$ cat config.mk
export PLATFORM = asap7
export DESIGN_NAME = fact_arb_flat
export DESIGN_NICKNAME = d
export VERILOG_FILES = /design/src/rtl/fact_pkg.sv /design/src/rtl/fact_arb_if.sv /design/src/rtl/fact_mul_sat.sv /design/src/rtl/fact_arb.sv /design/src/flat_wrapper.sv
export SDC_FILE = /design/constraint.sdc
export NUM_CORES = 1
export LEC_CHECK = 0
export BUFFER_PORTS_ARGS = -buffer_cell BUFx2_ASAP7_75t_R
export CAP_MARGIN = 20
export CELL_PAD_IN_SITES_DETAIL_PLACEMENT = 0
export CELL_PAD_IN_SITES_GLOBAL_PLACEMENT = 1
export CORE_MARGIN = 3
export CORE_UTILIZATION = 50
export CORNER = WC
export DETAILED_ROUTE_END_ITERATION = 16
export PLACE_DENSITY_LB_ADDON = 0.1
export SETUP_SLACK_MARGIN = 5.0
export SLEW_MARGIN = 10
export SYNTH_ARGS = -nofsm -noshare
export SYNTH_HDL_FRONTEND = slang
export SYNTH_HIERARCHICAL = 1
export SYNTH_MINIMUM_KEEP_SIZE = 0
export SYNTH_SLANG_ARGS = --single-unit
export TNS_END_PERCENT = 10
$ cat constraint.sdc
# times in ps, capacitances in fF
create_clock -name clk -period 1270 [get_ports clk]
set_clock_uncertainty 15 [all_clocks]
set_input_delay 63.5 -clock clk [delete_from_list [all_inputs] [get_ports clk]]
set_output_delay 63.5 -clock clk [all_outputs]
set_load 2 [all_outputs]
$ cat src/rtl/fact_pkg.sv
// Shared types and defaults for the round-robin factorial engine.
package fact_pkg;

    localparam int N_W_DEF = 4;
    localparam int Y_W_DEF = 16;

    typedef enum logic [1:0] {
        IDLE = 2'd0,
        MUL  = 2'd1,
        DONE = 2'd2
    } state_t;

    // One-hot pick between two requesters; ptr names the requester favoured on a tie.
    function automatic logic [1:0] rr_pick(input logic [1:0] req, input logic ptr);
        logic [1:0] g;
        g = '0;
        case (req)
            2'b01:   g = 2'b01;
            2'b10:   g = 2'b10;
            2'b11:   g = ptr ? 2'b10 : 2'b01;
            default: g = '0;
        endcase
        return g;
    endfunction

endpackage

$ cat src/rtl/fact_arb_if.sv
// Requester-side bundle of the factorial arbiter: requests, operands, grant and result.
interface fact_arb_if
    import fact_pkg::*;
#(
    parameter int N_W = N_W_DEF,
    parameter int Y_W = Y_W_DEF
);
    logic [1:0]     req;
    logic [N_W-1:0] n0;
    logic [N_W-1:0] n1;
    logic [1:0]     gnt;
    logic           busy;
    logic [1:0]     done;
    logic [Y_W-1:0] y;
    logic           ovf;

    modport master (
        output req, n0, n1,
        input  gnt, busy, done, y, ovf
    );

    modport slave (
        input  req, n0, n1,
        output gnt, busy, done, y, ovf
    );
endinterface

$ cat src/rtl/fact_mul_sat.sv
// Combinational Y_W x N_W multiply, saturating to all-ones with an overflow flag.
module fact_mul_sat #(
    parameter int N_W = 4,
    parameter int Y_W = 16
) (
    input  logic [Y_W-1:0] a,
    input  logic [N_W-1:0] b,
    output logic [Y_W-1:0] p,
    output logic           ovf
);
    logic [Y_W+N_W-1:0] full;

    always_comb begin
        full = {{N_W{1'b0}}, a} * {{Y_W{1'b0}}, b};
        ovf  = |full[Y_W+N_W-1:Y_W];
        p    = ovf ? '1 : full[Y_W-1:0];
    end
endmodule

$ cat src/rtl/fact_arb.sv
// Two-requester round-robin front end sharing one iterative saturating factorial engine.
module fact_arb
    import fact_pkg::*;
#(
    parameter int N_W = N_W_DEF,
    parameter int Y_W = Y_W_DEF
) (
    input  logic       clk,
    input  logic       rst_n,
    fact_arb_if.slave  bus
);
    state_t         state;
    logic [1:0]     gnt_r;
    logic           ptr;
    logic [N_W-1:0] n_lat;
    logic [N_W-1:0] i;
    logic [Y_W-1:0] acc;
    logic           ovf_run;
    logic [Y_W-1:0] y_r;
    logic           ovf_r;

    logic [1:0]     pick;
    logic [N_W-1:0] sel_n;
    logic [Y_W-1:0] prod;
    logic           mul_ovf;

    fact_mul_sat #(
        .N_W (N_W),
        .Y_W (Y_W)
    ) u_mul (
        .a   (acc),
        .b   (i),
        .p   (prod),
        .ovf (mul_ovf)
    );

    always_comb begin
        pick  = rr_pick(bus.req, ptr);
        sel_n = pick[1] ? bus.n1 : bus.n0;
    end

    // y/ovf load on the edge entering DONE so they are valid alongside the done pulse.
    always_ff @(posedge clk or negedge rst_n) begin
        if (!rst_n) begin
            state   <= IDLE;
            gnt_r   <= '0;
            ptr     <= 1'b0;
            n_lat   <= '0;
            i       <= '0;
            acc     <= Y_W'(1);
            ovf_run <= 1'b0;
            y_r     <= '0;
            ovf_r   <= 1'b0;
        end else begin
            case (state)
                IDLE: begin
                    if (bus.req != 2'b00) begin
                        gnt_r   <= pick;
                        n_lat   <= sel_n;
                        acc     <= Y_W'(1);
                        i       <= N_W'(1);
                        ovf_run <= 1'b0;
                        if (sel_n != '0) begin
                            state <= MUL;
                        end else begin
                            state <= DONE;
                            y_r   <= Y_W'(1);
                            ovf_r <= 1'b0;
                        end
                    end
                end
                MUL: begin
                    acc     <= prod;
                    i       <= i + 1'b1;
                    ovf_run <= ovf_run | mul_ovf;
                    if (i == n_lat) begin
                        state <= DONE;
                        y_r   <= prod;
                        ovf_r <= ovf_run | mul_ovf;
                    end
                end
                DONE: begin
                    state <= IDLE;
                    gnt_r <= '0;
                    ptr   <= gnt_r[0];
                end
                default: begin
                    state <= IDLE;
                    gnt_r <= '0;
                end
            endcase
        end
    end

    always_comb begin
        bus.gnt  = gnt_r;
        bus.busy = (state != IDLE);
        bus.done = (state == DONE) ? gnt_r : 2'b00;
        bus.y    = y_r;
        bus.ovf  = ovf_r;
    end
endmodule

$ cat src/flat_wrapper.sv
// flat-port wrapper written by rule: the top's interface ports become plain ports
module fact_arb_flat import fact_pkg::*;
#(
    parameter int N_W = N_W_DEF,
    parameter int Y_W = Y_W_DEF
)
  (clk, rst_n, bus_req, bus_n0, bus_n1, bus_gnt, bus_busy, bus_done, bus_y, bus_ovf);
  fact_arb_if #(.N_W(N_W), .Y_W(Y_W)) bus_i ();
  input  logic clk;
  input  logic rst_n;
  input wire logic [$bits(bus_i.req)-1:0] bus_req;
  input wire logic [$bits(bus_i.n0)-1:0] bus_n0;
  input wire logic [$bits(bus_i.n1)-1:0] bus_n1;
  output wire logic [$bits(bus_i.gnt)-1:0] bus_gnt;
  output wire logic [$bits(bus_i.busy)-1:0] bus_busy;
  output wire logic [$bits(bus_i.done)-1:0] bus_done;
  output wire logic [$bits(bus_i.y)-1:0] bus_y;
  output wire logic [$bits(bus_i.ovf)-1:0] bus_ovf;
  assign bus_i.req = bus_req;
  assign bus_i.n0 = bus_n0;
  assign bus_i.n1 = bus_n1;
  assign bus_gnt = bus_i.gnt;
  assign bus_busy = bus_i.busy;
  assign bus_done = bus_i.done;
  assign bus_y = bus_i.y;
  assign bus_ovf = bus_i.ovf;
  fact_arb #(.N_W(N_W), .Y_W(Y_W)) u_core (.clk(clk), .rst_n(rst_n), .bus(bus_i));
endmodule
# Yosys cells after proc, flatten, opt, wreduce, memory -nomap -nowiden

Index checks and enable logic that the tools add are counted.

$add $sub $neg: 1
Multiply operators: 1
Equal/unequal tests: 9
Multiplexer cells: 25
Bitwise operators: 2
Reductions and logical operators: 11

Operator list:

| kind                                                   | count |
|---|---|
| two-way mux 16 bit                                     | 5 |
| case mux 16 bit (2 select lines)                       | 2 |
| multiplier 16 x 4 -> 20 bit                            | 1 |
| two-way mux 2 bit                                      | 6 |
| two-way mux 4 bit                                      | 2 |
| case mux 2 bit (2 select lines)                        | 2 |
| case mux 4 bit (2 select lines)                        | 1 |
| AND reduction 2 bit                                    | 4 |
| == test 2 bit (second input constant)                  | 3 |
| case mux 2 bit (3 select lines)                        | 1 |
| nonzero test 2 bit                                     | 3 |
| adder 4 x 1 -> 4 bit (second input constant)           | 1 |
| == test 2 x 1 -> 1 bit (second input constant)         | 2 |
| == test 4 bit                                          | 1 |
| two-way mux 1 bit                                      | 4 |
| inequality test 2 x 1 -> 1 bit (second input constant) | 2 |
| case mux 1 bit (2 select lines)                        | 2 |
| AND reduction 4 bit                                    | 1 |
| nonzero test 4 bit                                     | 1 |
| OR reduction 4 bit                                     | 1 |
| logical NOT 2 bit                                      | 1 |
| inequality test 2 bit (second input constant)          | 1 |
| inverter 1 bit                                         | 1 |
| OR 1 bit                                               | 1 |

Register bits after elaboration: 47
Input bits: 12
Output and inout port bits: 22
Word-level logic and storage cells: 58

# Longest topological paths before layout

Gate-level depths: netlist of the first run.

Depth after elaboration: 7
Mapped depth: 20

# Cells and area by module

The synthesis of the first run kept the hierarchy.

By module, submodules not included:

| module       | times used | cells an instance | area an instance (um^2) |
|---|---|---|---|
| fact_arb     | 1          | 262               | 38.666 |
| fact_mul_sat | 1          | 315               | 37.558 |

# Worst setup path before layout of the first run

Ideal clock, no wire load.

Path kind: register -> register
Start point: register u_core.i[2]
End point: register u_core.y_r[13] (netlist: u_core/bus.y[13])
Setup time: 34.7 ps
Arrival time: 1,049.5 ps
Required time: 1,220.3 ps
Path slack: 170.9 ps
Stages on the path, launching flop included: 21
Path buffers: 3
Period minus slack after synthesis: 1,099.1 ps
Cell sequence: DFFASRHQNx1 > INVx1 > BUFx2 > AND2x2 > FAx1 > INVx1 > FAx1 > FAx1 > INVx1 > MAJx2 > AO21x1 > AO221x1 > OAI21x1 > AND4x1 > NOR3x1 > OA21x2 > BUFx12f > BUFx12f > NAND3x2 > AND3x1 > AO211x2

Longest elaborated chain between the ends: 5

Ends and longest elaborated chain:

| item                                 | RTL line           | text |
|---|---|---|
| start, declared                      | fact_arb.sv:16     | `logic [N_W-1:0] i;` |
| start signal, assigned               | fact_arb.sv:74     | `i <= i + 1'b1;` |
| multiplier 16 x 4 -> 20 bit (*)      | fact_mul_sat.sv:14 | `full = {{N_W{1'b0}}, a} * {{Y_W{1'b0}}, b};` |
| OR reduction 4 bit                   | fact_mul_sat.sv:15 | `ovf = \|full[Y_W+N_W-1:Y_W];` |
| two-way mux 16 bit (*)               | fact_mul_sat.sv:16 | `p = ovf ? '1 : full[Y_W-1:0];` |
| via u_core.prod[13]                  | fact_arb.sv:24     | `logic [Y_W-1:0] prod;` |
| two-way mux 16 bit (*)               | fact_arb.sv:76     | `if (i == n_lat) begin` |
| case mux 16 bit (2 select lines) (*) | fact_arb.sv:55     | `case (state)` |
| end signal, assigned                 | fact_arb.sv:78     | `y_r <= prod;` |
| end, declared                        | fact_arb.sv:19     | `logic [Y_W-1:0] y_r;` |

Mark *: on every way through the listed nets, which the timed path passes. The rest lies on a longest branch. The select of a mux whose other input is x is not followed.
A chain may end at the register's enable or synchronous reset.

# Worst setup path after layout of the first run

Start point: register u_core.i[1]
End point: register u_core.y_r[15] (netlist: u_core/bus.y[15])

Same word-level chain as after synthesis.

==> results of run 1 <==
==> report_power, final <==
part           internal [mW]  switching (mW)  leakage, nW
Clock                 0.0105          0.0114         16.9
Combinational         0.0813           0.101          825
Sequential            0.0472         0.00740         97.2
==> cell usage in the layout (no fill, tap or decap), drive strengths merged, types with 2 or more instances in the layout <==
cell type / n
AO21: 21
AOI21: 3
AO211: 16
OR4: 3
NAND3: 17
FA: 26
OAI21: 5
OR5: 2
AOI22: 2
AO221: 6
MAJ: 14
AO32: 18
OR2: 15
NAND2: 31
DFFASRHQN: 47
OA211: 6
XNOR2: 21
AND4: 23
OA31: 3
AND3: 36
BUF: 56
OAI22: 2
TIEHI: 47
INV: 83
AND2: 69
OR3: 6
NOR2: 5
XOR2: 25
OA21: 17
==> area by class of cell <==
class	instances	area, µm²
Clock buffer	7	0.889
Clock inverter	1	0.0729
Fill cell	802	65.8
Inverter	82	3.59
Multi-Input combinational cell	397	49.7
Sequential cell	47	17.8
Tap cell	88	2.57
Tie cell	47	2.06
Timing Repair Buffer	49	3.72
==> worst max-delay path, cell delays in order (launching register included) <==
cell         delay, ps
DFFASRHQNx1        123
INVx1               29
BUFx2               82
AND2x2              54
XNOR2x2             56
XNOR2x2             47
FAx1               190
NOR2x1              45
AOI221x1            45
OA31x2              47
OA21x2              48
OR5x1               84
AO21x1              39
AND3x2              70
BUFx3               81
NAND3x1             37
AND3x1              43
AO211x2             36
==> worst min-delay path by stage <==
stage / from / end / slack [ps]
detailed placement: u_core/acc[0]$_DFFE_PN1P_ / u_core/acc[0]$_DFFE_PN1P_ / 70
global route: rst_n / u_core/state[1]$_DFFE_PN0P_ / 10
CTS: rst_n / u_core/state[1]$_DFFE_PN0P_ / 8
floorplan: rst_n / u_core/acc[0]$_DFFE_PN1P_ / 6
finish: rst_n / u_core/state[1]$_DFFE_PN0P_ / 8
global placement: u_core/acc[0]$_DFFE_PN1P_ / u_core/acc[0]$_DFFE_PN1P_ / 68
==> cells in the mapped netlist (2+ instances only) <==
cell type,number,share of area (%)
OR4x1,3,0.40
AND2x2,68,7.8
BUFx2,32,3.1
NAND3x2,10,3.8
AO221x1,6,1.1
NAND2x1,31,3.6
XNOR2x1,4,0.92
DFFASRHQNx1,47,23
AO211x2,16,4.9
BUFx12f,5,1.7
XOR2x2,25,5.3
AO21x1,21,2.4
NAND3x1,7,1.5
FAx1,26,7.0
OA211x2,6,0.92
AND4x1,22,2.9
OAI22x1,2,0.38
AO32x1,18,2.8
AND3x1,35,4.0
NOR2x1,5,0.57
OA21x2,17,2.3
MAJx2,14,2.4
AOI22x1,2,0.38
OR5x1,2,0.31
INVx1,82,4.7
AOI21x1,3,0.46
XNOR2x2,17,3.6
BUFx6f,4,0.77
OAI21x1,5,0.77
OR3x1,6,0.69
OR2x2,15,1.7
OA31x2,3,0.86
BUFx3,8,0.92
==> state kept, by name, indices dropped and copies added (netlist names) <==
name	count
u_core/state	2
u_core/bus.ovf	1
u_core/ptr	1
u_core/ovf_run	1
u_core/bus.gnt	2
u_core/bus.y	16
u_core/n_lat	4
u_core/i	4
u_core/acc	16
==> through the flow <==
step	std cells	utilization, %	worst slack (ps)	hold WS [ps]
global placement	707	54.1	80.5	68.2
floorplan	623	-	171	5.66
finish	718	55.0	62.7	8.49
detailed placement	707	54.1	62.6	69.5
CTS	716	54.8	60.9	7.59
global route	718	55.0	16.9	10.2
==> logic make-up (layout without fill, tap and decap cells) <==
logic type / after synthesis / count (layout) / share of synthesized area, %
AO/OA/AOI/OAI: 103 / 103 / 18.1
XOR/XNOR: 46 / 46 / 9.76
adder cells (fa/ha/maj): 40 / 40 / 9.37
buffers and inverters: 132 / 139 / 11.3
flip-flops: 47 / 47 / 23.4
other: 1 / 47 / 0.0574
AND/OR/NAND/NOR: 208 / 208 / 28.0
==> metal layers <==
layer | vias to the layer above | global-route usage (%) | routed length (µm)
M6 | 0 | 0 | 0
M4 | 39 | 0.963 | 101
M5 | 0 | 0.787 | 34
M3 | 271 | 11.3 | 793
M7 | - | 0 | 0
M2 | 2980 | 13.2 | 615
M1 | 1907 | - | -
==> timing repair <==
action	4_1_cts	5_1_grt
hold buffers	1	0
gates resized for setup	0	0
setup buffers	0	0
hold endpoints to repair	25	0
==> results.yml, run 1 <==
die:
  die_width_um: 18.3
  die_h_um: 18.3
  start_util_pct: 52.1
  core-area_um2: 146
  fp-row-count: 44
  io_pins: 34
  dieArea_um2: 337
timing:
  worstMarginPinSlew_ps: 238
  min_period_ps: 1207
  finalHoldViolCount: 0
  rsz0062_at_grt: "no"
  slew_headroom_pct: 25.7
  period_share_pct: 95.1
  setup_viol: 0
  finalMaxSlewViolations: 0
  tns_ps: 0
  fmax_mhz: 828
run_status:
  outcome: "complete, no violations"
clock_tree:
  cts_num_sinks: 47
  clock_path_buffers: 2
  cts_buffers: 5
  clkLatencyLatePin_ps: 85
  clk_pin_slew_ps: 42
  cts_root_buffer: "BUFx4"
  ctsHtreeMaxLevel: 2
  cts_tree: "built"
power_and_ir_drop:
  power.density_nw_per_um2: 3220
  peakVddDrop_v: 0.00100
  leakagePower_nw: 939
  finalPower_uw: 259
hold_path:
  hp-class: "in -> async"
setup_path:
  crit_start: "u_core/i[1]$_DFFE_PN0P_"
  crit_required_ps: 1314
  r2r_end: "u_core/bus.y[15]$_DFFE_PN0P_"
  crit_end: "u_core/bus.y[15]$_DFFE_PN0P_"
  critPathMaxFanout: 24
  reg2reg_from: "u_core/i[1]$_DFFE_PN0P_"
  crit_path_end_kind: "flop"
  cp-start-kind: "flop"
  arrival_ps: 1251
  critPathKind: "reg -> reg"
  reg2reg_depth: 17
  r2r_slack_ps: 63
logic_synthesis:
  syn_inst: 577
  synth.distinct_cells: 43
  ys_warn_count: 34
  syn_area_um2: 76.2
  ys_ff_latch: 47
  syn_avg_cell_area_um2: 0.132
  async_reset_ff_share_pct: 100
  ys.flop_type: "DFFASRHQNx1"
  seq_area_frac_synth_pct: 23.4
flow_run:
  maxCapViolCount: 0
placement:
  port_buffers: 33
  gp_congestion: 0.547
  post_dp_cell_area_um2: 79.1
  dp_hpwl_um: 1210
drt:
  drt_wl_total_um: 1540
  drc: 0
  drt_iter0_drc: 177
  antenna_left: 0
  post_drt_wl_per_cell_um: 2.15
  viasPerCell: 7.24
  drt-pass1-iter-count: 4
  dr_total_vias: 5197
grt:
  grt_pass1_wl_um: 2470
  grt_pass1_vias: 4720
  grt_usage_pct: 5.46
  grt-ovfl-total: 0
  grt_max_degree: 27
finish:
  drive_gt1_share_pct: 40.0
  areaGrowthSynthToFinish_pct: 5.53
  final_nets: 667
  antenna_cells: 0
  design_area_um2: 80.4
Power figures use the tool's default switching activity.
==> run 2: changes to the inputs <==
--- a/config.mk
+++ b/config.mk
@@ -18,7 +18,5 @@
 export SLEW_MARGIN = 10
 export SYNTH_ARGS = -nofsm -noshare
 export SYNTH_HDL_FRONTEND = slang
-export SYNTH_HIERARCHICAL = 1
-export SYNTH_MINIMUM_KEEP_SIZE = 0
 export SYNTH_SLANG_ARGS = --single-unit
 export TNS_END_PERCENT = 10
==> run 2 against run 1 <==
Register-to-register slack better by 26 ps. First-iteration DRC count is 32% lower. Wire length is 0.52% higher. Synthesized cell count is 7.5% lower. Setup slack better by 26 ps. Clock-buffer cell count stayed put. Largest cell class unchanged. Via count is 2.4% lower. Critical path depth is 5 lower. Final cell count is 5.6% lower. Core utilization is 0.57 points higher.
==> results.yml, run 2 <==
setup_path:
  crit_path_end_kind: "flop"
  critPathKind: "reg -> reg"
  r2r_slack_ps: 89
  reg2reg_depth: 12
  cp-start-kind: "flop"
  r2r_end: "u_core.acc[15]$_DFFE_PN0P_"
  arrival_ps: 1238
  crit_required_ps: 1327
  reg2reg_from: "u_core.i[2]$_DFFE_PN0P_"
  critPathMaxFanout: 17
logic_synthesis:
  ys_warn_count: 1
  seq_area_frac_synth_pct: 24.8
  async_reset_ff_share_pct: 100
  syn_inst: 534
  syn_area_um2: 71.8
  yosys-top-cells-area: "DFFASRHQNx1, FAx1, NOR2x1"
  synth.distinct_cells: 45
  yosysTopAreaCell: "DFFASRHQNx1"
  ys_ff_latch: 47
  synth_common_cells: "INVx1, NOR2x1, DFFASRHQNx1"
  ys.flop_type: "DFFASRHQNx1"
  yosysTopAreaCellShare_pct: 24.8
  syn_avg_cell_area_um2: 0.135
  synth_most_common_cell: "INVx1"
timing:
  period_share_pct: 93.0
  tns_ps: 0
  rsz0062_at_grt: "no"
  finalHoldViolCount: 0
  worstMarginPinSlew_ps: 262
  whs_ps: 20.0
  min_period_ps: 1181
  finalMaxSlewViolations: 0
  slew_headroom_pct: 18.3
  fmax_mhz: 847
  setup_viol: 0
placement:
  post_dp_cell_area_um2: 75.9
  dp_hpwl_um: 1210
  dp.cells: 669
  port_buffers: 33
  gp_congestion: 0.530
finish:
  layout_commonest_cell: "INVx1"
  areaGrowthSynthToFinish_pct: 7.16
  design_area_um2: 77.0
  antenna_cells: 0
  final_cell_mix: "INVx1, NOR2x1, DFFASRHQNx1, TIEHIx1, BUFx2"
  drive_gt1_share_pct: 31.1
  stdcell_count: 678
  final_nets: 630
clock_tree:
  cts_root_buffer: "BUFx4"
  cts_num_sinks: 47
  cts_setup_buffers: 0
  clk_pin_slew_ps: 39
  ctsHtreeMaxLevel: 2
  cts_buffers: 5
  cts_tree: "built"
  clock_path_buffers: 2
  clkLatencyLatePin_ps: 82
die:
  io_pins: 34
  start_util_pct: 51.8
  dieArea_um2: 323
  die_h_um: 18.0
  fp-row-count: 43
  core-area_um2: 139
  die_width_um: 18.0
grt:
  grt_usage_pct: 5.72
  grt_pass1_wl_um: 2440
  grt_max_degree: 36
  grt_pass1_vias: 4721
  grt-ovfl-total: 0
drt:
  wl_m2_um: 588
  dr_total_vias: 5072
  drt_iter0_drc: 121
  post_drt_wl_per_cell_um: 2.29
  route.m4.wl_um: 115
  antenna_left: 0
  drt-pass1-iter-count: 2
  drt_wl_total_um: 1550
  wl_m3_um: 806
  drc: 0
  viasPerCell: 7.48
power_and_ir_drop:
  internal_power_uw: 153
  peakVddDrop_v: 0.00178
  comb_power_share_pct: 67.8
  switchingPower_uw: 145
  seqPwrFrac_pct: 25.3
  p_clk_share_pct: 6.9
  p_sw_share_pct: 48.4
  power.density_nw_per_um2: 3880
  leakagePower_nw: 837
  finalPower_uw: 299
run_status:
  outcome: "complete, no violations"
hold_path:
  hp-class: "in -> async"
flow_run:
  maxCapViolCount: 0
run 2: per-layer routing:
layer  GRT usage [%]  vias up
M7                 0        -
M4             0.965       41
M1                 -     1821
M3              12.2      264
M2              13.1     2944
M6                 0        0
M5              1.24        2
run 2: cell families (layout without fill, tap and decap cells):
| group | count (synthesis) | count (layout) | share of synthesized area [%] |
|---|---|---|---|
| and+or+nand+nor | 172 | 172 | 24.8 |
| AOI/OAI and AO/OA | 113 | 113 | 20.3 |
| DFF | 47 | 47 | 24.8 |
| adders and majority gates | 36 | 36 | 9.21 |
| buffers and inverters | 116 | 128 | 9.78 |
| other | 1 | 47 | 0.0609 |
| xor gates and xnor gates | 49 | 49 | 11.1 |
run 2: per-stage QoR:
stage	utilization [%]	setup slack [ps]
finish	55.6	89.0
global route	55.6	43.4
CTS	55.6	85.0
detailed placement	54.8	93.2
global placement	54.8	103
floorplan	-	171
run 2: final cells by class:
cell class              instances  area, µm²
fillers                       784       61.6
tie cells                      47       2.06
multi-input cells             370       46.9
clock buffers                   7      0.889
inverters                      75       3.34
well taps                      86       2.51
repair buffers                 46       3.43
flip-flops and latches         47       17.8
run 2: power groups by stage:
stage	Combinational (mW)	Clock (mW)	Sequential, mW
finish	0.203	0.0205	0.0758
global route	0.212	0.0216	0.0771
floorplan	0.195	0	0.0614
detailed placement	0.202	0	0.0766
CTS	0.203	0.0207	0.0758
global placement	0.201	0	0.0768
run 2: how the worst max path moves through the flow:
stage	start	to	slack, ps
after floorplan	u_core.i[3]$_DFFE_PN0P_	u_core.acc[5]$_DFFE_PN0P_	171
after global routing	u_core.i[2]$_DFFE_PN0P_	u_core.acc[2]$_DFFE_PN0P_	43
final	u_core.i[2]$_DFFE_PN0P_	u_core.acc[15]$_DFFE_PN0P_	89
after global placement	u_core.i[2]$_DFFE_PN0P_	u_core.acc[15]$_DFFE_PN0P_	103
after detailed placement	u_core.i[2]$_DFFE_PN0P_	u_core.acc[15]$_DFFE_PN0P_	93
after CTS	u_core.i[2]$_DFFE_PN0P_	u_core.acc[15]$_DFFE_PN0P_	85
run 2: timing repair:
item	in CTS	in global routing
hold endpoints to repair	12	0
resized for setup	0	0
hold buffers	2	0
run 2: critical path: stages (launching register included):
cell and delay [ps]:
DFFASRHQNx1 154, NOR2x1 44, INVx1 27, FAx1 192
FAx1 242, XNOR2x2 85, OR5x1 77, AND4x1 30
AO221x1 46, OA211x2 51, XNOR2x2 92, AND5x1 89
OAI22x1 24
==> run 3: changes to the inputs <==
--- a/config.mk
+++ b/config.mk
@@ -13,7 +13,7 @@
 export CORE_UTILIZATION = 50
 export CORNER = WC
 export DETAILED_ROUTE_END_ITERATION = 16
-export PLACE_DENSITY_LB_ADDON = 0.1
+export PLACE_DENSITY = 0.82
 export SETUP_SLACK_MARGIN = 5.0
 export SLEW_MARGIN = 10
 export SYNTH_ARGS = -nofsm -noshare
==> run 3 against run 2 <==
Hold slack got worse by 14 ps. Wire length fell by 3.9%. Sequential power rose by 2%. Sequential cell count did not move. Global-route usage fell by 0.30 points. Total power fell by 0.18%. Die area did not move. Final cell count fell by 0.59%. Core utilization fell by 0.13 points. Combinational power barely moved. Design area fell by 0.23%. Register-to-register slack improved by 2 ps.
==> results.yml, run 3 (synthesis results as in run 2) <==
run_status:
  outcome: "complete, no violations"
power_and_ir_drop:
  leakagePower_nw: 836
  internal_power_uw: 153
  p_clk_share_pct: 7.0
  p_sw_share_pct: 48.3
  finalPower_uw: 298
  seqPwrFrac_pct: 26.0
  comb_power_share_pct: 67.0
  peakVddDrop_v: 0.00207
  power.density_nw_per_um2: 3890
  switchingPower_uw: 144
hold_path:
  hp-class: "in -> async"
grt:
  grt_max_degree: 26
  grt_pass1_vias: 4563
  grt_usage_pct: 5.43
  grt_pass1_wl_um: 2340
  grt-ovfl-total: 0
  m3_usage_pct: 11.5
  grt_use_m4_pct: 0.688
  use_m2_pct: 12.7
  grt.busiest_layer: "M2"
finish:
  antenna_cells: 0
  drive_gt1_share_pct: 30.6
  areaGrowthSynthToFinish_pct: 6.92
  fillCellCount: 742
  fin_util_pct: 55.4
  final_nets: 625
  final_cell_mix: "INVx1, NOR2x1, DFFASRHQNx1, TIEHIx1, BUFx2"
  layout_commonest_cell: "INVx1"
timing:
  slew_headroom_pct: 17.3
  min_period_ps: 1179
  finalMaxSlewViolations: 0
  finalHoldViolCount: 0
  period_share_pct: 92.9
  fmax_mhz: 848
  setup_viol: 0
  whs_ps: 5.94
  rsz0062_at_grt: "no"
  tns_ps: 0
  worstMarginPinSlew_ps: 265
drt:
  post_drt_wl_per_cell_um: 2.21
  drc: 0
  wl_m3_um: 769
  drt-pass1-iter-count: 4
  drt_iter0_drc: 123
  wl_m2_um: 561
  drt_wl_total_um: 1490
  viasPerCell: 7.50
  dr_total_vias: 5053
  antenna_left: 0
  route.m4.wl_um: 120
clock_tree:
  cts_num_sinks: 47
  clock_path_buffers: 2
  cts_tree: "built"
  cts_buffers: 5
  clk_pin_slew_ps: 39
  clkLatencyLatePin_ps: 84
  cts_root_buffer: "BUFx4"
  ctsHtreeMaxLevel: 2
die:
  start_util_pct: 51.8
  core-area_um2: 139
  dieArea_um2: 323
  fp-row-count: 43
  io_pins: 34
  die_h_um: 18.0
  die_width_um: 18.0
setup_path:
  cpMaxStageDelayCell: "FAx1"
  crit_path_end_kind: "flop"
  critPathKind: "reg -> reg"
  critPathMaxFanout: 17
  arrival_ps: 1238
  crit_required_ps: 1328
  crit_path_max_incr_delay_ps: 239
  cp-start-kind: "flop"
  path_cells: "NOR2x1 -> INVx1 -> FAx1 -> FAx1 -> XNOR2x2 -> OR5x1 -> AND4x1 -> AO221x1 -> OA211x2 -> XNOR2x2 -> AND5x1 -> OAI22x1"
placement:
  dp_hpwl_um: 1160
  gp_congestion: 0.527
  port_buffers: 33
flow_run:
  maxCapViolCount: 0
## run 3: area by class of cell
cell class,count,area (µm²),share of cell area (%)
Timing Repair Buffer,41,3.21,4.18
Multi-Input combinational cell,370,46.9,61.1
Inverter,75,3.34,4.35
Sequential cell,47,17.8,23.2
Tie cell,47,2.06,2.68
Tap cell,86,2.51,3.26
Clock buffer,8,0.933,1.21
## run 3: through the flow
step           cells  setup slack (ps)  cell area [µm²]
3_5_place_dp     665               109             75.8
6_report         674              90.8             76.8
4_1_cts          674               107             76.8
2_1_floorplan    580               171             73.8
3_3_place_gp     665               112             75.8
5_1_grt          674              62.9             76.8
## run 3: metal layers
metal / part of all wire (%) / vias to the layer above
M1: - / 1815
M2: 38 / 2885
M3: 52 / 315
M4: 8.0 / 36
M5: 2.7 / 2
M6: 0 / 0
M7: 0 / -
## run 3: final timing paths
kind                                        startpoint                           end  slack [ps]  cells after the start
setup / recovery               u_core.i[2]$_DFFE_PN0P_     u_core.acc[4]$_DFFE_PN0P_          91                     12
hold / removal                                   rst_n  u_core.bus.y[10]$_DFFE_PN0P_           6                      2
setup reg to reg               u_core.i[2]$_DFFE_PN0P_     u_core.acc[4]$_DFFE_PN0P_          91                     12
hold reg to reg            u_core.bus.y[1]$_DFFE_PN0P_   u_core.bus.y[1]$_DFFE_PN0P_          70                      1
max in group asynchronous                        rst_n     u_core.acc[0]$_DFFE_PN1P_        1027                      3
min in group clk                             bus_n1[3]   u_core.n_lat[3]$_DFFE_PN0P_          20                      4
## run 3: critical path: cells and delay by family, from the launching register on
family / cells / cell delay [ps]
fa+ha+maj: 2 / 422
simple gates: 4 / 238
xor+xnor: 2 / 176
flops: 1 / 159
compound gates: 3 / 123
buf+inv: 1 / 27
## run 3: repair_timing
| action | CTS | global route |
|---|---|---|
| gates resized for setup | 0 | 0 |
| setup buffers | 0 | 0 |
| endpoints found under the hold margin | 22 | 0 |
| hold buffers | 1 | 0 |
## run 3: power groups by stage
stage                     Clock [mW]  Combinational [mW]  Sequential [mW]
after floorplan                    0               0.195           0.0614
after global placement             0               0.198           0.0782
after detailed placement           0               0.200           0.0783
after CTS                     0.0208               0.200           0.0774
after global routing          0.0219               0.209           0.0789
final                         0.0209               0.200           0.0776
